[src/rtl/pixel_hit_reader_pkg.sv]
// Shared definitions for the pixel hit reader: upstream word layout, FSM states
// and the decoded-hit record stored in the FIFO.
package pixel_hit_reader_pkg;

  localparam int PIXEL_HIT_WORD_WIDTH = 46;
  localparam int PIXEL_HIT_DEC_WIDTH  = 45;

  localparam int PIX_ID_MSB = 45;
  localparam int PIX_ID_LSB = 38;
  localparam int EVT_MSB    = 37;
  localparam int EVT_LSB    = 30;
  localparam int TOA_MSB    = 29;
  localparam int TOA_LSB    = 20;
  localparam int TOT_MSB    = 19;
  localparam int TOT_LSB    = 11;
  localparam int CAL_MSB    = 10;
  localparam int CAL_LSB    = 1;
  localparam int HIT_BIT    = 0;

  typedef enum logic [1:0] {
    ST_IDLE    = 2'd0,
    ST_READ    = 2'd1,
    ST_WAIT    = 2'd2,
    ST_CAPTURE = 2'd3
  } reader_state_e;

  typedef struct packed {
    logic [7:0] pixel_id;
    logic [7:0] event_tag;
    logic [9:0] toa;
    logic [8:0] tot;
    logic [9:0] cal;
  } pixel_hit_t;

  function automatic pixel_hit_t decode_hit(input logic [PIXEL_HIT_WORD_WIDTH-1:0] word);
    pixel_hit_t h;
    h.pixel_id  = word[PIX_ID_MSB:PIX_ID_LSB];
    h.event_tag = word[EVT_MSB:EVT_LSB];
    h.toa       = word[TOA_MSB:TOA_LSB];
    h.tot       = word[TOT_MSB:TOT_LSB];
    h.cal       = word[CAL_MSB:CAL_LSB];
    return h;
  endfunction

endpackage

[src/rtl/pixel_hit_reader_if.sv]
// Upstream read bus plus the decoded-hit valid/ready stream of the pixel hit reader.
interface pixel_hit_reader_if;
  import pixel_hit_reader_pkg::*;

  logic                            dnUnreadHit;
  logic [PIXEL_HIT_WORD_WIDTH-1:0] dnData;
  logic                            dnRead;
  logic                            hitValid;
  logic                            hitReady;
  logic [7:0]                      hitPixelID;
  logic [7:0]                      hitEventTag;
  logic [9:0]                      hitTOA;
  logic [8:0]                      hitTOT;
  logic [9:0]                      hitCal;

  modport master (
    input  dnUnreadHit, dnData, hitReady,
    output dnRead, hitValid, hitPixelID, hitEventTag, hitTOA, hitTOT, hitCal
  );

  modport slave (
    output dnUnreadHit, dnData, hitReady,
    input  dnRead, hitValid, hitPixelID, hitEventTag, hitTOA, hitTOT, hitCal
  );

endinterface

[src/rtl/pixel_hit_fifo.sv]
// Synchronous FIFO for decoded hits; head is read straight from storage.
module pixel_hit_fifo #(
  parameter int FIFO_DEPTH = 4,
  parameter int WIDTH      = 45
) (
  input  logic                        clk,
  input  logic                        reset,
  input  logic                        push,
  input  logic [WIDTH-1:0]            push_data,
  input  logic                        pop,
  output logic [WIDTH-1:0]            head,
  output logic                        full,
  output logic                        empty,
  output logic [$clog2(FIFO_DEPTH):0] count
);
  localparam int AW = $clog2(FIFO_DEPTH);
  localparam logic [AW:0] DEPTH_C = (AW+1)'(FIFO_DEPTH);

  logic [WIDTH-1:0] mem_q [FIFO_DEPTH];
  logic [AW-1:0]    wr_ptr_q, rd_ptr_q;
  logic [AW:0]      count_q, count_d;
  logic             do_push_s, do_pop_s;

  assign full      = (count_q == DEPTH_C);
  assign empty     = (count_q == (AW+1)'(0));
  assign count     = count_q;
  assign head      = mem_q[rd_ptr_q];
  assign do_pop_s  = pop & ~empty;
  // A full FIFO still accepts a push in the same cycle as a pop
  assign do_push_s = push & (~full | do_pop_s);

  always_comb begin
    count_d = count_q;
    if (do_push_s && !do_pop_s) begin
      count_d = count_q + (AW+1)'(1);
    end else if (!do_push_s && do_pop_s) begin
      count_d = count_q - (AW+1)'(1);
    end else begin
      count_d = count_q;
    end
  end

  always_ff @(posedge clk) begin
    if (reset) begin
      wr_ptr_q <= AW'(0);
      rd_ptr_q <= AW'(0);
      count_q  <= (AW+1)'(0);
      for (int i = 0; i < FIFO_DEPTH; i++) begin
        mem_q[i] <= {WIDTH{1'b0}};
      end
    end else begin
      count_q <= count_d;
      if (do_push_s) begin
        mem_q[wr_ptr_q] <= push_data;
        wr_ptr_q        <= wr_ptr_q + AW'(1);
      end
      if (do_pop_s) begin
        rd_ptr_q <= rd_ptr_q + AW'(1);
      end
    end
  end

endmodule

[src/rtl/pixel_hit_reader.sv]
// Polls the switch-cell chain, captures hit words after READ_LATENCY cycles and
// buffers decoded hits. Define PIXEL_ID_CHECK_EN to drop words with a foreign pixel ID.
module pixel_hit_reader
  import pixel_hit_reader_pkg::*;
#(
  parameter int FIFO_DEPTH   = 4,
  parameter int READ_LATENCY = 1
) (
  input  logic               clk,
  input  logic               reset,
  input  logic               enable,
  input  logic [7:0]         expPixelID,
  pixel_hit_reader_if.master bus,
  output logic [15:0]        readCount,
  output logic [15:0]        idErrCount,
  output logic               busy
);
  localparam int CW = $clog2(FIFO_DEPTH) + 1;
  localparam logic [CW:0] DEPTH_C    = (CW+1)'(FIFO_DEPTH);
  localparam logic [1:0]  LAT_LOAD_C = 2'(READ_LATENCY - 1);

  reader_state_e                   state_q, state_d;
  logic [1:0]                      lat_q, lat_d;
  logic [PIXEL_HIT_WORD_WIDTH-1:0] cap_q;
  logic                            dn_read_q, busy_q;
  logic [15:0]                     read_cnt_q, read_cnt_d;
  logic                            start_s, credit_s, id_ok_s, push_s, pop_s;
  logic                            fifo_empty_s, fifo_full_unused_s;
  logic [CW-1:0]                   fifo_count_s;
  logic [CW:0]                     occupancy_s;
  pixel_hit_t                      head_s, push_data_s;

  // The word in flight is counted against the FIFO so a capture can never overflow it
  assign occupancy_s = {1'b0, fifo_count_s} + {{CW{1'b0}}, busy_q};
  assign credit_s    = (occupancy_s < DEPTH_C);
  assign start_s     = enable & bus.dnUnreadHit & credit_s;
  assign push_data_s = decode_hit(cap_q);
  assign pop_s       = ~fifo_empty_s & bus.hitReady;

  always_comb begin
    state_d = state_q;
    lat_d   = lat_q;
    case (state_q)
      ST_IDLE: begin
        if (start_s) state_d = ST_READ;
        else         state_d = ST_IDLE;
      end
      ST_READ: begin
        lat_d   = LAT_LOAD_C;
        state_d = ST_WAIT;
      end
      ST_WAIT: begin
        if (lat_q == 2'd0) state_d = ST_CAPTURE;
        else               lat_d   = lat_q - 2'd1;
      end
      // Chaining straight into the next read keeps spacing at READ_LATENCY+2
      ST_CAPTURE: begin
        if (start_s) state_d = ST_READ;
        else         state_d = ST_IDLE;
      end
      default: state_d = ST_IDLE;
    endcase
  end

  always_comb begin
    read_cnt_d = read_cnt_q;
    push_s     = 1'b0;
    if (state_q == ST_CAPTURE) begin
      push_s = cap_q[HIT_BIT] & id_ok_s;
      if (read_cnt_q != 16'hFFFF) read_cnt_d = read_cnt_q + 16'd1;
      else                        read_cnt_d = read_cnt_q;
    end else begin
      push_s = 1'b0;
    end
  end

  // dnData is sampled on the edge that ends the last WAIT cycle
  always_ff @(posedge clk) begin
    if (reset) begin
      state_q    <= ST_IDLE;
      lat_q      <= 2'd0;
      cap_q      <= {PIXEL_HIT_WORD_WIDTH{1'b0}};
      dn_read_q  <= 1'b0;
      busy_q     <= 1'b0;
      read_cnt_q <= 16'd0;
    end else begin
      state_q    <= state_d;
      lat_q      <= lat_d;
      dn_read_q  <= (state_d == ST_READ);
      busy_q     <= (state_d != ST_IDLE);
      read_cnt_q <= read_cnt_d;
      if (state_q == ST_WAIT && state_d == ST_CAPTURE) begin
        cap_q <= bus.dnData;
      end
    end
  end

`ifdef PIXEL_ID_CHECK_EN
  logic [15:0] id_err_q, id_err_d;
  logic        id_mismatch_s;

  assign id_mismatch_s = (cap_q[PIX_ID_MSB:PIX_ID_LSB] != expPixelID);
  assign id_ok_s       = ~id_mismatch_s;
  assign idErrCount    = id_err_q;

  always_comb begin
    id_err_d = id_err_q;
    if (state_q == ST_CAPTURE && cap_q[HIT_BIT] && id_mismatch_s && id_err_q != 16'hFFFF) begin
      id_err_d = id_err_q + 16'd1;
    end else begin
      id_err_d = id_err_q;
    end
  end

  always_ff @(posedge clk) begin
    if (reset) id_err_q <= 16'd0;
    else       id_err_q <= id_err_d;
  end
`else
  logic unused_exp_id_s;
  assign unused_exp_id_s = ^expPixelID;
  assign id_ok_s         = 1'b1;
  assign idErrCount      = 16'h0000;
`endif

  pixel_hit_fifo #(
    .FIFO_DEPTH(FIFO_DEPTH),
    .WIDTH     (PIXEL_HIT_DEC_WIDTH)
  ) u_fifo (
    .clk      (clk),
    .reset    (reset),
    .push     (push_s),
    .push_data(push_data_s),
    .pop      (pop_s),
    .head     (head_s),
    .full     (fifo_full_unused_s),
    .empty    (fifo_empty_s),
    .count    (fifo_count_s)
  );

  assign bus.dnRead      = dn_read_q;
  assign bus.hitValid    = ~fifo_empty_s;
  assign bus.hitPixelID  = head_s.pixel_id;
  assign bus.hitEventTag = head_s.event_tag;
  assign bus.hitTOA      = head_s.toa;
  assign bus.hitTOT      = head_s.tot;
  assign bus.hitCal      = head_s.cal;
  assign readCount       = read_cnt_q;
  assign busy            = busy_q;

endmodule

[src/flat_wrapper.sv]
// flat-port wrapper written by rule: the top's interface ports become plain ports
module pixel_hit_reader_flat import pixel_hit_reader_pkg::*;
#(
  parameter int FIFO_DEPTH   = 4,
  parameter int READ_LATENCY = 1
)
  (clk, reset, enable, expPixelID, readCount, idErrCount, busy, bus_dnUnreadHit, bus_dnData, bus_hitReady, bus_dnRead, bus_hitValid, bus_hitPixelID, bus_hitEventTag, bus_hitTOA, bus_hitTOT, bus_hitCal);
  pixel_hit_reader_if bus_i ();
  input  logic clk;
  input  logic reset;
  input  logic enable;
  input  logic [7:0] expPixelID;
  output logic [15:0] readCount;
  output logic [15:0] idErrCount;
  output logic busy;
  input wire logic [$bits(bus_i.dnUnreadHit)-1:0] bus_dnUnreadHit;
  input wire logic [$bits(bus_i.dnData)-1:0] bus_dnData;
  input wire logic [$bits(bus_i.hitReady)-1:0] bus_hitReady;
  output wire logic [$bits(bus_i.dnRead)-1:0] bus_dnRead;
  output wire logic [$bits(bus_i.hitValid)-1:0] bus_hitValid;
  output wire logic [$bits(bus_i.hitPixelID)-1:0] bus_hitPixelID;
  output wire logic [$bits(bus_i.hitEventTag)-1:0] bus_hitEventTag;
  output wire logic [$bits(bus_i.hitTOA)-1:0] bus_hitTOA;
  output wire logic [$bits(bus_i.hitTOT)-1:0] bus_hitTOT;
  output wire logic [$bits(bus_i.hitCal)-1:0] bus_hitCal;
  assign bus_i.dnUnreadHit = bus_dnUnreadHit;
  assign bus_i.dnData = bus_dnData;
  assign bus_i.hitReady = bus_hitReady;
  assign bus_dnRead = bus_i.dnRead;
  assign bus_hitValid = bus_i.hitValid;
  assign bus_hitPixelID = bus_i.hitPixelID;
  assign bus_hitEventTag = bus_i.hitEventTag;
  assign bus_hitTOA = bus_i.hitTOA;
  assign bus_hitTOT = bus_i.hitTOT;
  assign bus_hitCal = bus_i.hitCal;
  pixel_hit_reader #(.FIFO_DEPTH(FIFO_DEPTH), .READ_LATENCY(READ_LATENCY)) u_core (.clk(clk), .reset(reset), .enable(enable), .expPixelID(expPixelID), .bus(bus_i), .readCount(readCount), .idErrCount(idErrCount), .busy(busy));
endmodule
[config.mk]
export PLATFORM = asap7
export DESIGN_NAME = pixel_hit_reader_flat
export DESIGN_NICKNAME = d
export VERILOG_FILES = /design/src/rtl/pixel_hit_reader_pkg.sv /design/src/rtl/pixel_hit_reader_if.sv /design/src/rtl/pixel_hit_fifo.sv /design/src/rtl/pixel_hit_reader.sv /design/src/flat_wrapper.sv
export SDC_FILE = /design/constraint.sdc
export NUM_CORES = 1
export LEC_CHECK = 0
export ABC_AREA = 1
export BUFFER_PORTS_ARGS = -buffer_cell BUFx3_ASAP7_75t_R
export CORE_MARGIN = 1.2
export CORE_UTILIZATION = 30
export CORNER = BC
export CTS_CLUSTER_SIZE = 14
export DETAILED_ROUTE_END_ITERATION = 16
export GPL_ROUTABILITY_DRIVEN = 0
export PLACE_DENSITY = 0.57
export REMOVE_ABC_BUFFERS = 1
export SYNTH_ARGS = -nofsm -noshare
export SYNTH_HDL_FRONTEND = slang
export SYNTH_SLANG_ARGS = --single-unit
[constraint.sdc]
# times in ps, capacitances in fF
create_clock -name clk -period 250 [get_ports clk]
set_clock_uncertainty 15 [all_clocks]
set_input_delay 12.5 -clock clk [delete_from_list [all_inputs] [get_ports clk]]
set_output_delay 12.5 -clock clk [all_outputs]
set_load 10 [all_outputs]
[asap7_excerpts/config.mk]
# Excerpt of asap7/config.mk
# A value set with ?= is a default, which the design's own settings replace.
export DONT_USE_CELLS          = *x1p*_ASAP7* *xp*_ASAP7*
export DONT_USE_CELLS          += SDF* ICG*
export IO_PLACER_H             ?= M4
export IO_PLACER_V             ?= M5
export MIN_ROUTING_LAYER       ?= M2
export MIN_CLK_ROUTING_LAYER   ?= M4
export MAX_ROUTING_LAYER       ?= M7
[asap7_excerpts/tech.lef]
# Excerpt of asap7/lef/asap7_tech_1x_201209.lef
LAYER M1
  TYPE ROUTING ;
  DIRECTION VERTICAL ;
  PITCH 0.036 ;
  WIDTH 0.018 ;
END M1
LAYER M2
  TYPE ROUTING ;
  DIRECTION HORIZONTAL ;
  WIDTH 0.018 ;
  PITCH 0.045 0.036 ;
END M2
LAYER M3
  TYPE ROUTING ;
  DIRECTION VERTICAL ;
  PITCH 0.036 ;
  WIDTH 0.018 ;
END M3
LAYER M4
  TYPE ROUTING ;
  DIRECTION HORIZONTAL ;
  PITCH 0.048 ;
  WIDTH 0.024 ;
END M4
LAYER M5
  TYPE ROUTING ;
  DIRECTION VERTICAL ;
  PITCH 0.048 ;
  WIDTH 0.024 ;
END M5
LAYER M6
  TYPE ROUTING ;
  DIRECTION HORIZONTAL ;
  PITCH 0.064 ;
  WIDTH 0.032 ;
END M6
LAYER M7
  TYPE ROUTING ;
  DIRECTION VERTICAL ;
  PITCH 0.064 ;
  WIDTH 0.032 ;
  TYPE ROUTING ;
  DIRECTION VERTICAL ;
END M7
# Excerpt of asap7/lef/asap7sc7p5t_28_R_1x_220121a.lef
SITE asap7sc7p5t
  CLASS CORE ;
  SIZE 0.054 BY 0.270 ;
END asap7sc7p5t
[asap7_excerpts/setRC.tcl]
# Excerpt of asap7/setRC.tcl
# kohm/um and fF/um, for estimates until the routed wires are extracted.
set_layer_rc -layer M2 -resistance 4.62311E-02 -capacitance 1.84542E-01
set_layer_rc -layer M3 -resistance 3.63251E-02 -capacitance 1.53955E-01
set_layer_rc -layer M4 -resistance 2.03083E-02 -capacitance 1.89434E-01
set_layer_rc -layer M5 -resistance 1.93005E-02 -capacitance 1.71593E-01
set_layer_rc -layer M6 -resistance 1.18619E-02 -capacitance 1.76146E-01
set_layer_rc -layer M7 -resistance 1.25311E-02 -capacitance 1.47030E-01
set_wire_rc -signal -resistance 3.23151E-02 -capacitance 1.73323E-01
set_wire_rc -clock -resistance 5.13971E-02 -capacitance 1.44549E-01
[asap7_excerpts/cells.lib]
/* An excerpt, not the whole library; the values are those that the flow read. It holds, for a
   selection of cell families, the type with the most total area after synthesis of run 1. Some
   cells of the worst setup path after layout of run 1 are included. Delay tables are given for some
   arcs of that path, cut to the rows and columns near its slews and loads. Units and nominal
   conditions, the same in each file, are given once. Other cells, attributes and tables are
   omitted. */
/* asap7/lib/NLDM/asap7sc7p5t_AO_RVT_FF_nldm_211120.lib.gz */
library (asap7sc7p5t_AO_RVT_FF_nldm_211120) {
  delay_model : table_lookup;
  capacitive_load_unit (1,ff);
  leakage_power_unit : "1pW";
  time_unit : "1ps";
  voltage_unit : "1V";
  input_threshold_pct_fall : 50;
  input_threshold_pct_rise : 50;
  nom_temperature : 0;
  nom_voltage : 0.77;
  output_threshold_pct_fall : 50;
  output_threshold_pct_rise : 50;
  slew_lower_threshold_pct_fall : 10;
  slew_lower_threshold_pct_rise : 10;
  slew_upper_threshold_pct_fall : 90;
  slew_upper_threshold_pct_rise : 90;
  operating_conditions (PVT_0P77V_0C) {
    process : 1;
    temperature : 0;
    voltage : 0.77;
  }
  lu_table_template (delay_template_7x7_x1) {
    variable_1 : input_net_transition;
    variable_2 : total_output_net_capacitance;
  }
  cell (AO21x1_ASAP7_75t_R) {
    area : 0.08748;
    leakage_power () {
      value : 82.0151;
    }
    pin (Y) {
      direction : output;
      function : "(A1 * A2) + (B)";
      timing () {
        related_pin : "A1";
        timing_sense : positive_unate;
        timing_type : combinational;
        cell_fall (delay_template_7x7_x1) {
          index_1 ("10, 20, 40");
          index_2 ("0.72, 1.44");
          values ( \
            "15.7496, 17.9323", \
            "18.6259, 20.8265", \
            "22.8343, 25.0844" \
          );
        }
      }
    }
    pin (A1) {
      direction : input;
      capacitance : 0.620008;
      rise_capacitance : 0.620008;
      fall_capacitance : 0.611597;
    }
    pin (A2) {
      direction : input;
      capacitance : 0.634173;
      rise_capacitance : 0.634173;
      fall_capacitance : 0.634001;
    }
    pin (B) {
      direction : input;
      capacitance : 0.634463;
      rise_capacitance : 0.626818;
      fall_capacitance : 0.634463;
    }
  }
}
/* asap7/lib/NLDM/asap7sc7p5t_INVBUF_RVT_FF_nldm_220122.lib.gz */
library (asap7sc7p5t_INVBUF_RVT_FF_nldm_211120) {
  lu_table_template (delay_template_7x7_x1) {
    variable_1 : input_net_transition;
    variable_2 : total_output_net_capacitance;
  }
  cell (BUFx10_ASAP7_75t_R) {
    area : 0.20412;
    pin (Y) {
      direction : output;
      function : "A";
      timing () {
        related_pin : "A";
        timing_sense : positive_unate;
        timing_type : combinational;
        cell_fall (delay_template_7x7_x1) {
          index_1 ("10, 20, 40, 80");
          index_2 ("5.76, 11.52, 23.04");
          values ( \
            "17.4576, 19.6198, 23.202", \
            "20.8897, 23.0289, 26.5795", \
            "26.5554, 28.781, 32.426", \
            "34.4097, 36.8139, 40.6709" \
          );
        }
      }
    }
    pin (A) {
      direction : input;
      capacitance : 1.3354;
      rise_capacitance : 1.33381;
      fall_capacitance : 1.3354;
    }
  }
}
/* asap7/lib/NLDM/asap7sc7p5t_OA_RVT_FF_nldm_211120.lib.gz */
library (asap7sc7p5t_OA_RVT_FF_nldm_211120) {
  cell (OAI21x1_ASAP7_75t_R) {
    area : 0.11664;
    leakage_power () {
      value : 91.5746;
    }
    pin (Y) {
      direction : output;
      function : "(!A1 * !A2) + (!B)";
    }
    pin (A1) {
      direction : input;
      capacitance : 1.23921;
      rise_capacitance : 1.23921;
      fall_capacitance : 1.22492;
    }
    pin (A2) {
      direction : input;
      capacitance : 1.07892;
      rise_capacitance : 1.07761;
      fall_capacitance : 1.07892;
    }
    pin (B) {
      direction : input;
      capacitance : 1.37889;
      rise_capacitance : 1.37827;
      fall_capacitance : 1.37889;
    }
  }
}
/* asap7/lib/NLDM/asap7sc7p5t_SIMPLE_RVT_FF_nldm_211120.lib.gz */
library (asap7sc7p5t_SIMPLE_RVT_FF_nldm_250407) {
  lu_table_template (delay_template_7x7) {
    variable_1 : input_net_transition;
    variable_2 : total_output_net_capacitance;
  }
  cell (NAND2x1_ASAP7_75t_R) {
    area : 0.08748;
    cell_leakage_power : 73.0228;
    leakage_power () {
      value : 73.0228;
    }
    pin (Y) {
      direction : output;
      function : "(!A) + (!B)";
      timing () {
        related_pin : "B";
        timing_sense : negative_unate;
        timing_type : combinational;
        cell_rise (delay_template_7x7) {
          index_1 ("5, 10");
          index_2 ("0.72, 1.44, 2.88");
          values ( \
            "6.22961, 8.31209, 12.2772", \
            "7.80387, 9.91639, 13.8902" \
          );
        }
      }
    }
    pin (A) {
      direction : input;
      capacitance : 1.07898;
      rise_capacitance : 1.07898;
      fall_capacitance : 1.04531;
    }
    pin (B) {
      direction : input;
      capacitance : 1.08055;
      rise_capacitance : 1.07894;
      fall_capacitance : 1.08055;
    }
  }
}
/* asap7/lib/NLDM/asap7sc7p5t_SEQ_RVT_FF_nldm_220123.lib */
library (asap7sc7p5t_SEQ_RVT_FF_nldm_220123) {
  lu_table_template (delay_template_7x7) {
    variable_1 : input_net_transition;
    variable_2 : total_output_net_capacitance;
  }
  cell (DFFHQNx1_ASAP7_75t_R) {
    area : 0.2916;
    leakage_power () {
      value : 150.698;
    }
    pin (QN) {
      direction : output;
      function : "IQN";
    }
    pin (CLK) {
      direction : input;
      capacitance : 0.52201;
      rise_capacitance : 0.517449;
      fall_capacitance : 0.52201;
    }
    pin (D) {
      direction : input;
      capacitance : 0.62135;
      rise_capacitance : 0.62135;
      fall_capacitance : 0.619256;
    }
    ff (IQN,IQNN) {
      clocked_on : "CLK";
      next_state : "!D";
    }
  }
  cell (DFFHQNx2_ASAP7_75t_R) {
    area : 0.30618;
    pin (QN) {
      direction : output;
      function : "IQN";
      timing () {
        related_pin : "CLK";
        timing_sense : non_unate;
        timing_type : rising_edge;
        cell_rise (delay_template_7x7) {
          index_1 ("10, 20, 40");
          index_2 ("2.88, 5.76, 11.52");
          values ( \
            "44.7913, 50.9558, 60.8703", \
            "47.3786, 53.5183, 63.422", \
            "51.1412, 57.2802, 67.1841" \
          );
        }
      }
    }
    pin (CLK) {
      direction : input;
      capacitance : 0.521959;
      rise_capacitance : 0.517415;
      fall_capacitance : 0.521959;
    }
    pin (D) {
      direction : input;
      capacitance : 0.621553;
      rise_capacitance : 0.621553;
      fall_capacitance : 0.619432;
    }
    ff (IQN,IQNN) {
      clocked_on : "CLK";
      next_state : "!D";
    }
  }
}
-- After elaboration in Yosys (flattened, before gate mapping)
Memory sizes are Yosys's and may differ from the RTL's. A register that Yosys moved wholly into a read port is not among the register bits.
Index checks and enable logic that the tools add are counted.
- reductions and logical operators: 15
- bitwise logic cells: 8
- $lt $le $gt $ge: 1
- mux-type cells: 18
- shift operators: 0
- multiply operators: 0
- divide/modulo/power cells: 0
- equality and inequality tests: 8
- add/sub/neg operators: 7
- operator list (operator ; count):
    $mux W45 ; 1
    $reduce_or A45 Y1 ; 1
    $add A16 B1 Y16 const B ; 1
    $ne A16 B16 Y1 const B ; 1
    $mux W2 ; 5
    $mux W1 ; 8
    $eq A2 B2 Y1 const B ; 3
    $mux W3 ; 2
    $pmux W2 S3 ; 1
    $reduce_bool A2 Y1 ; 3
    $and A1 B1 Y1 ; 5
    $add A2 B1 Y2 const B ; 2
    $add A3 B1 Y4 ; 1
    $eq A2 B1 Y1 const B ; 2
    $logic_not A2 Y1 ; 2
    $lt A4 B3 Y1 const B ; 1
    $pmux W2 S2 ; 1
    $reduce_and A2 Y1 ; 2
    $add A3 B1 Y3 const B ; 1
    $eq A3 B3 Y1 const B ; 1
    $logic_and A1 B1 Y1 ; 3
    $logic_not A3 Y1 ; 1
    $sub A3 B1 Y3 const B ; 1
    $logic_not A1 Y1 ; 2
    5 further kinds ; 6
- bits in registers: 75
- RAM bits: 180
- memories: 1
- bits in latches: 0
- ROM bits: 0
- logic and storage cells: 67
- memory list (name ; depth ; width ; rd ports ; clocked after Yosys merged registers in ; wr ports ; RTL line ; text):
    u_core.u_fifo.mem_q ; 4 ; 45 ; 1 ; 1 ; 4 ; pixel_hit_fifo.sv:19 ; logic [WIDTH-1:0] mem_q [FIFO_DEPTH];

-- Logic depth before layout (Yosys ltp)
Gate-level depths: netlist of run 1.
- depth in word-level cells: 11
- depth in mapped cells: 12

-- Modules after synthesis
A second synthesis of run 1 with hierarchy kept.
- cell total of the unflattened synthesis: 1238
- area, all modules: 165.658 um^2
- by module, submodules not included (module ; instances ; area an instance (um^2) ; cells each):
    pixel_hit_fifo ; 1 ; 116.902 ; 810
    pixel_hit_reader ; 1 ; 48.756 ; 428

-- Least setup slack after synthesis of run 1
OpenSTA, ideal clock, no wires.
- path kind: register -> register
- from: register u_core.state_q[1]
- to: register u_core.u_fifo.count_q[2], in the netlist u_core.u_fifo.count[2]
- setup time: 15.4 ps
- arrival: 212.0 ps
- setup slack: 7.6 ps
- cell stages (with the launch flop): 12
- path through: DFFHQNx1 -> NOR2x2 -> AND2x4 -> NAND2x2 -> NOR2x1 -> INVx1 -> FAx1 -> INVx1 -> AO21x1 -> OAI21x1 -> AND2x2 -> NOR2x1
- word-level cells in the longest chain between the ends: 6
- elaborated cells on any way between the ends: 8
- classes of those cells: eq/ne: 1; mux: 2; bitwise: 1; reduce/logical: 4
- ends and longest elaborated chain (what ; RTL line ; text):
    start, declared ; pixel_hit_reader.sv:22 ; reader_state_e state_q, state_d;
    start signal, assigned ; pixel_hit_reader.sv:87 ; state_q <= state_d;
    $eq A2 B2 Y1 * ; pixel_hit_reader.sv:68 ; if (state_q == ST_CAPTURE) begin
    $mux W1 * ; pixel_hit_reader.sv:68 ;
    $and A1 B1 Y1 * ; pixel_hit_fifo.sv:30 ; assign do_push_s = push & (~full | do_pop_s);
    $logic_not A1 Y1 ; pixel_hit_fifo.sv:36 ; end else if (!do_push_s && do_pop_s) begin
    $logic_and A1 B1 Y1 ; pixel_hit_fifo.sv:36 ;
    $reduce_bool A2 Y1 (no line) ; -- ;
    end signal, assigned ; pixel_hit_fifo.sv:47 ; count_q <= (AW+1)'(0);
    end signal, assigned ; pixel_hit_fifo.sv:52 ; count_q <= count_d;
    end, declared ; pixel_hit_fifo.sv:21 ; logic [AW:0] count_q, count_d;
Mark *: on every way between the ends. The rest lies on a longest branch, timed or not.
A chain may end at the register's enable or synchronous reset.

-- Cells and area after synthesis of run 1, for the excerpt's cell types
- instances and area (cell type ; count ; total area (um^2)):
    DFFHQNx1 ; 257 ; 74.941
    AO21x1 ; 231 ; 20.208
    OAI21x1 ; 150 ; 17.496
    NAND2x1 ; 149 ; 13.035
    other types (31) ; 494 ; 48.289
    total ; 1281 ; 173.969

-- Cell delays on the worst setup path of the routed design of run 1
Loads are pin plus wire capacitance. Wire resistance can move a delay away from a plain table lookup.
- path kind: register -> output
- clock arrival at the launching flip-flop: 67.1 ps
- arcs (cell type ; arc ; transitions ; input wire delay (ps) ; input slew (ps) ; load (fF) ; arc delay (ps) ; arrival at the output (ps)):
    DFFHQNx2 ; CLK->QN ; rise->rise ; 0.0 ; 10.5 ; 7.11 ; 53.2 ; 120.4
    INVx4 ; A->Y ; rise->fall ; 0.4 ; 33.8 ; 11.06 ; 16.1 ; 136.8
    BUFx10 ; A->Y ; fall->fall ; 1.7 ; 23.5 ; 12.77 ; 23.3 ; 161.8
    AO21x1 ; A1->Y ; fall->fall ; 2.3 ; 15.0 ; 0.78 ; 17.3 ; 181.4
    AO21x1 ; B->Y ; fall->fall ; 0.1 ; 8.1 ; 1.16 ; 17.0 ; 198.5
    NAND2x1 ; B->Y ; fall->rise ; 0.1 ; 9.7 ; 2.47 ; 12.4 ; 210.9
    BUFx6f ; A->Y ; rise->rise ; 0.7 ; 20.4 ; 10.38 ; 18.7 ; 230.2
- arrival: 231.8 ps
- required time: 222.5 ps
- setup slack: -9.3 ps

==> qor.txt, run 1 <==
Fraction of layout cells with a size suffix above 1 = 32.1%
Final Max Slew Viols = 0
Post-synthesis cell type count = 35
Worst reg2reg endpoint = u_core.cap_q[28]
Syn Std Cell Area = 174 um^2
Worst path cell trace = INVx4 > BUFx10 > AO21x1 > AO21x1 > NAND2x1 > BUFx6f
Ys async rst share = 0%
DIE HEIGHT = 26.5 um
Clk sinks = 257
HP Start = bus_dnData[3]
Internal = 3.26 mW
First-pass GRT wire length = 6170 um
Final Util = 37.2%
Multi-input logic area = 86.2 um^2
Crit path max fanout = 14
Vias in the first global route = 11764
Critical Path End Type = output port
Fillcell total = 2721
Worst-Margin Slew = 99.1 ps
Worst r2r src = u_core.state_q[1]
Crit path top cell by count = AO21x1
Vias post-DR = 12269
Flop2flop setup slack = 7 ps
N_diodes = 0
RSZ-0062 raised after global routing = true
Dpl cells = 1521
Cell family contributing the most delay on the critical path = buffers and inverters
WS Path Type = reg -> out
Final setup vio count = 45
Core Rows = 88
Critical Path Stages = 6
Clock-pin slew on the worst setup and hold paths = 12 ps
Register Area = 75.0 um^2
GR Overflow Total = 0
Setup WS post-layout = -9.25 ps
CP arrival = 232 ps
Sequential area share after synthesis = 43.1%
1st-iter DRT viols = 159
Fmax = 3860 MHz
Run status = complete, but fails checks
H-tree levels = 1
Ports = 139
WP buf/inv = 3
Final Hold Vio Count = 0
Final ANT Viol Nets = 0
Synth Instances = 1281
Tcrit/Tclk final = 104%
Slew headroom = 69.0%
NetSw = 1.67 mW
Die W = 26.5 um
Clk Latency, worst-skew pair = 69 ps
Failing checks = negative setup slack
Tot Pwr = 4.93 mW
Ys Warns = 1
Total track usage = 6.76%
Setup crit start kind = flip-flop
Reg2Reg Depth = 10
CP max stage delay = 53 ps
Sequential cell fraction of total power = 35.3%
Drt wl/cell = 2.31 um
Layout area overhead = 21.9%
Max Root-Sink Buffers = 3
Root Driver = BUFx8
Core area = 571 um^2
Switching part of the total = 34.0%
Num CTS Buffers = 22
Via density = 6.97
CTS tree = built
Synthesized area per cell = 0.136 um^2
Hpwl dp = 2490 um
Worst Path Required = 223 ps
Routed WL = 4060 um
Combinational share of power = 36.7%
DRC = 0
Largest net degree at the start of global routing = 75
Initial Util = 30.5%
Clock power share = 27.9%
Pleak = 137 nW
Die footprint = 701 um^2
Top FF cell, synth = DFFHQNx1
PortBufs = 114
Drt first pass iters = 4
Hold WC Path Type = in -> reg
Max_cap viols = 0
Worst path slowest cell = DFFHQNx2
Final worst path period need = 259 ps
PD cells = 23200 nW/um^2
Worst vdd ir = 7920 uV
Post-Layout Cell Count = 1761
Layout net count = 1644
Flops & latches, synth = 257
Worst Setup EP = bus_hitEventTag[2]
-- cell families after synthesis --
kind of cell               count (synthesis)  share of synthesized area (%)
adders and majority gates                  1                          0.117
buffers and inverters                    163                           7.40
other                                      1                         0.0251
and+or+nand+nor                          400                           21.5
xor gates and xnor gates                   7                          0.645
DFF                                      257                           43.1
AOI/OAI and AO/OA                        452                           27.2
-- cells in the mapped netlist (2+ instances only) --
library cell  instances  area share (%)
OR4x1                46             2.7
INVx1                42             1.1
OA21x2                2            0.12
BUFx4f                8            0.54
NOR2x2                4            0.34
OAI21x1             150              10
OA211x2               2            0.13
NOR2x1              117             5.9
AND2x2               52             2.6
BUFx6f                7            0.59
AND4x1                2            0.12
NAND2x2              18             1.5
OAI22x1              45             3.8
BUFx3                18            0.91
AOI21x1              19             1.3
OR5x1                 2            0.13
AND3x1                5            0.25
INVx2                 3            0.10
BUFx2                79             3.3
XOR2x2                6            0.55
DFFHQNx1            257              43
NAND2x1             149             7.5
BUFx12f               6            0.91
AO21x1              231              12
-- worst min path at each step --
| stage | cells past startpoint | endpoint |
|---|---|---|
| after CTS | 7 | u_core.cap_q[12] |
| final | 7 | u_core.cap_q[3] |
| after global placement | 1 | u_core.u_fifo.mem_q[3][39] |
| after detailed placement | 1 | u_core.u_fifo.mem_q[3][34] |
| after floorplan | 1 | u_core.readCount[14] |
| after global routing | 7 | u_core.cap_q[45] |
-- tightest hold or removal path, delay by kind of cell --
kind / cells / cell delay (ps)
AND/OR/NAND/NOR: 1 / 13
AO/OA/AOI/OAI: 1 / 14
buffers and inverters: 5 / 58
-- sequential cells by signal (all words and copies together), names as in the netlist, named ones only --
signal / flops
u_core.state_q: 2
u_core.lat_q: 2
u_core.u_fifo.rd_ptr_q: 2
u_core.u_fifo.count: 3
u_core.busy: 1
u_core.bus.dnRead: 1
u_core.readCount: 16
u_core.cap_q: 46
u_core.u_fifo.mem_q: 180
u_core.u_fifo.wr_ptr_q: 2
-- per-layer routing --
layer	track usage, %	routed length [um]	vias to the layer above
M7	0	0	-
M6	0	0	0
M5	1.21	105	0
M4	1.67	286	100
M3	13.5	1940	489
M2	16.4	1740	6802
M1	-	-	4878
-- layout make-up --
type | count | area share [%]
clock buffer | 24 | 3.31
clock inverter | 1 | 0.165
inverter | 45 | 0.983
multi-input combinational | 860 | 40.7
sequential | 257 | 35.3
tap | 176 | 2.42
tie | 16 | 0.330
timing repair buffer | 382 | 16.8
-- power groups by stage --
| stage | Sequential [mW] | Clock, mW | Combinational, mW |
|---|---|---|---|
| after floorplan | 1.83 | 0 | 1.09 |
| after CTS | 1.74 | 1.40 | 1.79 |
| final | 1.74 | 1.38 | 1.81 |
| after global routing | 1.74 | 1.45 | 1.88 |
| after detailed placement | 1.79 | 0 | 1.49 |
| after global placement | 1.78 | 0 | 1.49 |
-- what timing repair did --
action                                  4_1_cts  5_1_grt
endpoints found under the setup margin       45       66
gates resized for setup                     111       15
endpoints found under the hold margin        94        0
pin swaps                                    22        5
hold buffers                                208        0
setup buffers                                 0        2
gates cloned                                  1        4
-- cells in the final DEF (no fill, tap or decap), types with 2 or more instances in the layout --
cell,instances
OR4x1,45
OA21x2,2
BUFx16f,22
XOR2x2,6
BUFx12f,2
BUFx10,4
OAI21x1,150
OAI22x1,45
BUFx3,101
DFFHQNx1,256
AND4x1,2
AND3x1,4
AO21x2,3
INVx2,5
NOR2x2,5
BUFx8,4
TIELOx1,16
BUFx6f,59
NAND2x1,149
AO21x1,229
OR5x1,2
AOI21x1,19
NAND2x2,18
BUFx2,209
NOR2x1,116
AND2x2,52
INVx1,39
OA211x2,2
BUFx4f,3
-- through the flow --
step | worst slack [ps] | instance area [um^2] | hold WS (ps) | TNS (ps)
after CTS | -10.9 | 211 | 0.0690 | -339
after floorplan | -314 | 164 | -7.77 | -57553
after detailed placement | 11.4 | 185 | 19.4 | 0
after global placement | 14.0 | 185 | 19.0 | 0
final | -9.25 | 212 | 2.43 | -208
after global routing | -17.0 | 212 | 0.594 | -587
Note: power is estimated with default switching activity, not from simulation.
==> run 2, diff against run 1 <==
--- a/config.mk
+++ b/config.mk
@@ -15,6 +15,7 @@
 export GPL_ROUTABILITY_DRIVEN = 0
 export PLACE_DENSITY = 0.57
 export REMOVE_ABC_BUFFERS = 1
+export SKIP_CTS_REPAIR_TIMING = 1
 export SYNTH_ARGS = -nofsm -noshare
 export SYNTH_HDL_FRONTEND = slang
 export SYNTH_SLANG_ARGS = --single-unit
==> constraint.sdc (replaced) <==
# times in ps, capacitances in fF
create_clock -name clk -period 240 [get_ports clk]
set_clock_uncertainty 15 [all_clocks]
set_input_delay 12 -clock clk [delete_from_list [all_inputs] [get_ports clk]]
set_output_delay 12 -clock clk [all_outputs]
set_load 10 [all_outputs]
==> run 2 against run 1 <==
- the run still ends with negative setup slack unresolved
- critical path depth stayed put
- final cell count grew 0.28%
- flip-flop and latch count unchanged
- die area is the same
- design area up 0.89%
- utilization is 0.33 points higher
- worst setup slack got worse by 16 ps
- non-clock buffer count up 5
- highest routed layer unchanged
==> qor.txt, run 2 (synthesis results as in run 1) <==
H-tree levels = 1
Worst reg2reg endpoint = u_core.cap_q[28]
Layout net count = 1649
Commonest cells after routing, fill and taps aside = 256 x DFFHQNx1, 229 x AO21x1, 201 x BUFx2
Hpwl dp = 2440 um
Tcrit/Tclk final = 111%
Via density = 7.01
Grt M4 use = 2.02%
Worst r2r src = u_core.state_q[0]
Failing checks = negative setup slack
M2 Resource Use GR = 15.7%
Num CTS Buffers = 22
Setup crit start kind = flip-flop
Worst Path Required = 213 ps
Worst Hold Endpoint = u_core.cap_q[33]
Max_cap viols = 0
Drt first pass iters = 4
Initial Util = 30.5%
PortBufs = 114
Grt M3 use = 12.7%
Vias post-DR = 12378
Crit path top cell by count = AO21x1
GR Overflow Total = 0
Worst vdd ir = 5840 uV
PD cells = 24200 nW/um^2
Layout area overhead = 23.0%
Crit path max fanout = 14
Clk sinks = 257
DRC = 0
CP arrival = 239 ps
Flop2flop setup slack = 6 ps
DIE HEIGHT = 26.5 um
Final ANT Viol Nets = 0
Ports = 139
CTS tree = built
Fillcell total = 2666
Clock-pin slew on the worst setup and hold paths = 11 ps
Routed WL = 4190 um
Largest register FFs = 180
Core Rows = 88
Pleak = 139 nW
Final worst path period need = 266 ps
Largest net degree at the start of global routing = 91
Hold WC Path Type = in -> reg
Fraction of layout cells with a size suffix above 1 = 32.1%
Final Hold Vio Count = 0
Worst-Margin Slew = 99.2 ps
Fmax = 3760 MHz
Drt wl/cell = 2.37 um
Total track usage = 6.49%
Root Driver = BUFx8
CP max stage delay = 52 ps
Final Util = 37.5%
Commonest non-fill, non-tap cell in the layout = DFFHQNx1
Worst path slowest cell = DFFHQNx2
Worst Hold Depth = 7
Worst path cell trace = INVx4 > BUFx16f > AO21x1 > AO21x1 > NAND2x1 > BUFx6f
Clk Latency, worst-skew pair = 68 ps
Run status = complete, but fails checks
Die W = 26.5 um
Die footprint = 701 um^2
Slew headroom = 69.0%
Reg2Reg Depth = 10
RSZ-0062 raised after global routing = true
Final setup vio count = 45
Final TNS setup = -887 ps
Most Crowded Layer GR = M2
HP Start = bus_dnData[33]
Critical Path End Type = output port
N_diodes = 0
Core area = 571 um^2
Setup WS post-layout = -25.7 ps
WS Path Type = reg -> out
First-pass GRT wire length = 5860 um
1st-iter DRT viols = 168
Most flop-heavy register = u_core.u_fifo.mem_q
Final Max Slew Viols = 0
Max Root-Sink Buffers = 3
Vias in the first global route = 10567
## run 2: changes by cell type in the layout (fill, tap and decap cells not counted), moves of 2 or more
cell / before / now
BUFx2: 209 / 201
BUFx10: 4 / 0
BUFx6f: 59 / 63
BUFx16f: 22 / 25
BUFx4f: 3 / 6
BUFx12f: 2 / 4
BUFx3: 101 / 103
## run 2: stage by stage
| step | total power, mW | hold WS (ps) | worst slack [ps] | cells | cell area (um^2) |
|---|---|---|---|---|---|
| after global routing | 5.31 | 0.0947 | -31.5 | 1766 | 214 |
| after detailed placement | 3.42 | 19.4 | 4.73 | 1520 | 186 |
| after global placement | 3.42 | 19.1 | 6.14 | 1520 | 186 |
| after CTS | 4.83 | -52.1 | -32.9 | 1545 | 193 |
| after floorplan | 3.04 | -8.27 | -323 | 1178 | 164 |
| final | 5.17 | 1.61 | -25.7 | 1766 | 214 |
## run 2: layout make-up
| cell class | instances | area, um^2 | area share [%] |
|---|---|---|---|
| clock buffer | 24 | 7.01 | 3.28 |
| clock inverter | 1 | 0.350 | 0.164 |
| inverter | 45 | 2.07 | 0.967 |
| multi-input combinational | 860 | 86.2 | 40.3 |
| sequential | 257 | 75.0 | 35.0 |
| tap | 176 | 5.13 | 2.40 |
| tie | 16 | 0.700 | 0.327 |
| timing repair buffer | 387 | 37.6 | 17.6 |
## run 2: worst max-delay path by stage
| stage | slack [ps] | end | cells past startpoint |
|---|---|---|---|
| final | -26 | bus_hitCal[3] | 6 |
| after global placement | 6 | u_core.u_fifo.mem_q[3][27] | 8 |
| after floorplan | -323 | bus_hitCal[0] | 4 |
| after detailed placement | 5 | u_core.u_fifo.mem_q[3][27] | 8 |
| after CTS | -33 | bus_hitEventTag[5] | 6 |
| after global routing | -32 | bus_hitEventTag[5] | 6 |
## run 2: power by group
group | switching, mW | leakage, nW | internal, mW
registers | 0.0817 | 42.4 | 1.73
logic | 1.07 | 89.9 | 0.850
clock network | 0.615 | 7.14 | 0.826
total | 1.76 | 139 | 3.41
## run 2: critical path, delay by kind of cell (launching register included)
family	cells	cell delay, ps
buffers and inverters	3	57
DFF	1	52
AOI/OAI and AO/OA	2	37
and+or+nand+nor	1	13
## run 2: layer usage
layer | routed length, um | vias to the layer above
M4 | 322 | 102
M6 | 0 | 0
M2 | 1800 | 6856
M5 | 93 | 0
M1 | - | 4888
M7 | 0 | -
M3 | 1970 | 532
==> run 3, diff against run 2 <==
--- a/config.mk
+++ b/config.mk
@@ -18,4 +18,6 @@
 export SKIP_CTS_REPAIR_TIMING = 1
 export SYNTH_ARGS = -nofsm -noshare
 export SYNTH_HDL_FRONTEND = slang
+export SYNTH_HIERARCHICAL = 1
+export SYNTH_MINIMUM_KEEP_SIZE = 0
 export SYNTH_SLANG_ARGS = --single-unit
==> run 3 against run 2 <==
- the run still ends with negative setup slack unresolved
- utilization is 0.42 points higher
- clock power about the same
- die area down 4.4%
- worst setup slack improved by 0.50 ps
- critical path type unchanged
- highest routed layer unchanged
- non-clock buffer count fell by 6
- global-route usage is 0.35 points lower
==> qor.txt, run 3 <==
Ys async rst share = 0%
Die W = 25.9 um
Flop2flop setup slack = 10 ps
Worst r2r src = u_core/u_fifo/count[0]
Top FF cell, synth = DFFHQNx1
DP Worst Slack = -4.53 ps
H-tree levels = 1
Hpwl dp = 2400 um
Count leader, synth = DFFHQNx1
Cell family contributing the most delay on the critical path = buffers and inverters
1st-iter DRT viols = 205
Flops & latches, synth = 257
PD cells = 17400 nW/um^2
Clock-pin slew on the worst setup and hold paths = 11 ps
Failing checks = negative setup slack
Largest net degree at the start of global routing = 91
Synthesized area per cell = 0.134 um^2
CTS tree = built
Wire length on M4 = 307 um
Reg2Reg Depth = 9
Synth Instances = 1238
Initial Util = 30.4%
Clk sinks = 257
Final Util = 37.9%
Final Hold Vio Count = 0
First-pass GRT wire length = 5390 um
Fillcell total = 2624
Largest register FFs = 180
WL M3 = 1740 um
Tcrit/Tclk final = 111%
Crit path top cell by count = AO21x1
Final ANT Viol Nets = 0
Fmax = 3770 MHz
Vias in the first global route = 9957
Worst Hold Depth = 8
Pleak = 138 nW
Multi-input logic area = 72.1 um^2
CP max stage delay = 54 ps
M2 WL = 1660 um
HP Start = bus_dnData[40]
Drt first pass iters = 4
Final setup vio count = 45
Max Root-Sink Buffers = 3
CP arrival = 238 ps
Register Area = 75.0 um^2
Synth top cells by count = 257 x DFFHQNx1, 223 x INVx1, 190 x AO21x1
Sequential area share after synthesis = 45.2%
Final Max Slew Viols = 0
DIE HEIGHT = 25.9 um
Fraction of layout cells with a size suffix above 1 = 34.6%
Crit path max fanout = 19
Core area = 544 um^2
Via density = 6.75
Num CTS Buffers = 22
Commonest cells after routing, fill and taps aside = 256 x DFFHQNx1, 219 x INVx1, 199 x BUFx2
Syn Std Cell Area = 166 um^2
Setup crit start kind = flip-flop
Vias post-DR = 11713
Worst reg2reg endpoint = u_core/u_fifo/mem_q[3][30]
Worst vdd ir = 5310 uV
DRC = 0
Total track usage = 6.14%
GR Overflow Total = 0
Worst path slowest cell = DFFHQNx2
Commonest non-fill, non-tap cell in the layout = DFFHQNx1
Root Driver = BUFx8
Ys Warns = 34
Max_cap viols = 0
Setup WS post-layout = -25.2 ps
Layout area overhead = 24.5%
Synth top area share = 45.2%
Die footprint = 671 um^2
Core Rows = 86
Layout net count = 1620
Final worst path period need = 265 ps
Post-synthesis cell type count = 30
WP buf/inv = 3
PortBufs = 114
Worst Path Required = 213 ps
Worst Hold Endpoint = u_core/cap_q[40]
Run status = complete, but fails checks
Clk Latency, worst-skew pair = 70 ps
Drt wl/cell = 2.19 um
Most flop-heavy register = u_core/u_fifo/mem_q
WS Path Type = reg -> out
Worst path cell trace = INVx5 > BUFx12f > AO21x1 > AO21x1 > NAND2x1 > BUFx6f
Hold WC Path Type = in -> reg
N_diodes = 0
Slew headroom = 76.8%
Area contributors post-synth = DFFHQNx1 45%, OAI22x1 12%, AO21x1 10%
Ports = 139
RSZ-0062 raised after global routing = true
Post-synth top area cell = DFFHQNx1
Routed WL = 3790 um
Critical Path End Type = output port
Worst-Margin Slew = 74.3 ps
==> run 3: cell families (layout without fill, tap and decap cells) <==
| logic type | count (synthesis) | in the layout | share of synthesized area (%) |
|---|---|---|---|
| flip-flops | 257 | 257 | 45.2 |
| AND/OR/NAND/NOR | 202 | 202 | 11.5 |
| AO/OA/AOI/OAI | 451 | 452 | 31.6 |
| buffers and inverters | 324 | 633 | 11.4 |
| XOR/XNOR | 3 | 3 | 0.290 |
| other | 1 | 16 | 0.0264 |
==> run 3: area by class of cell <==
| type | count | area share, % |
|---|---|---|
| flip-flops and latches | 257 | 36.3 |
| multi-input cells | 657 | 35.0 |
| repair buffers | 381 | 17.5 |
| inverters | 225 | 4.83 |
| clock buffers | 24 | 3.36 |
| well taps | 172 | 2.43 |
| tie cells | 16 | 0.339 |
| clock inverters | 2 | 0.233 |
| repair inverters | 1 | 0.0353 |
==> run 3: worst reg2reg max path, delay by kind of cell (launching register included) <==
| family | cells | stage delay [ps] |
|---|---|---|
| compound gates | 2 | 47 |
| buf+inv | 3 | 41 |
| flops | 1 | 43 |
| simple gates | 4 | 73 |
==> run 3: per-layer routing <==
layer	global-route usage [%]	part of all wire (%)	vias to the layer above
M1	-	-	4722
M2	15.8	44	6381
M3	11.6	46	518
M4	1.58	8.1	92
M5	1.01	2.3	0
M6	0	0	0
M7	0	0	-
==> run 3: where the power goes <==
part,switching [mW],internal [mW]
combinational,0.262,0.171
clock,0.616,0.825
sequential,0.0142,1.70
total,0.892,2.70
==> run 3: how the worst max path moves through the flow <==
| stage | from | endpoint | slack [ps] | depth (start not counted) |
|---|---|---|---|---|
| 3_3_place_gp | u_core/u_fifo/count[0] | u_core/u_fifo/mem_q[3][24] | -2 | 9 |
| 5_1_grt | flip-flop | bus_hitTOT[4] | -34 | 6 |
| 3_5_place_dp | u_core/u_fifo/count[0] | u_core/u_fifo/mem_q[3][11] | -5 | 9 |
| 4_1_cts | flip-flop | bus_hitCal[8] | -42 | 5 |
| 6_report | flip-flop | bus_hitPixelID[1] | -25 | 6 |
| 2_1_floorplan | flip-flop | bus_hitCal[0] | -323 | 4 |
==> run 3: per-stage QoR <==
stage               TNS [ps]  cells  power (mW)  hold slack, ps  cell area, um^2
CTS                    -1707   1519        3.54           -52.8              186
floorplan             -45895   1154        2.05           -8.27              157
finish                  -915   1735        3.59            4.93              206
detailed placement     -86.0   1493        2.12            19.3              178
global route           -1308   1735        3.68            2.31              206
global placement       -32.2   1493        2.12            19.0              178
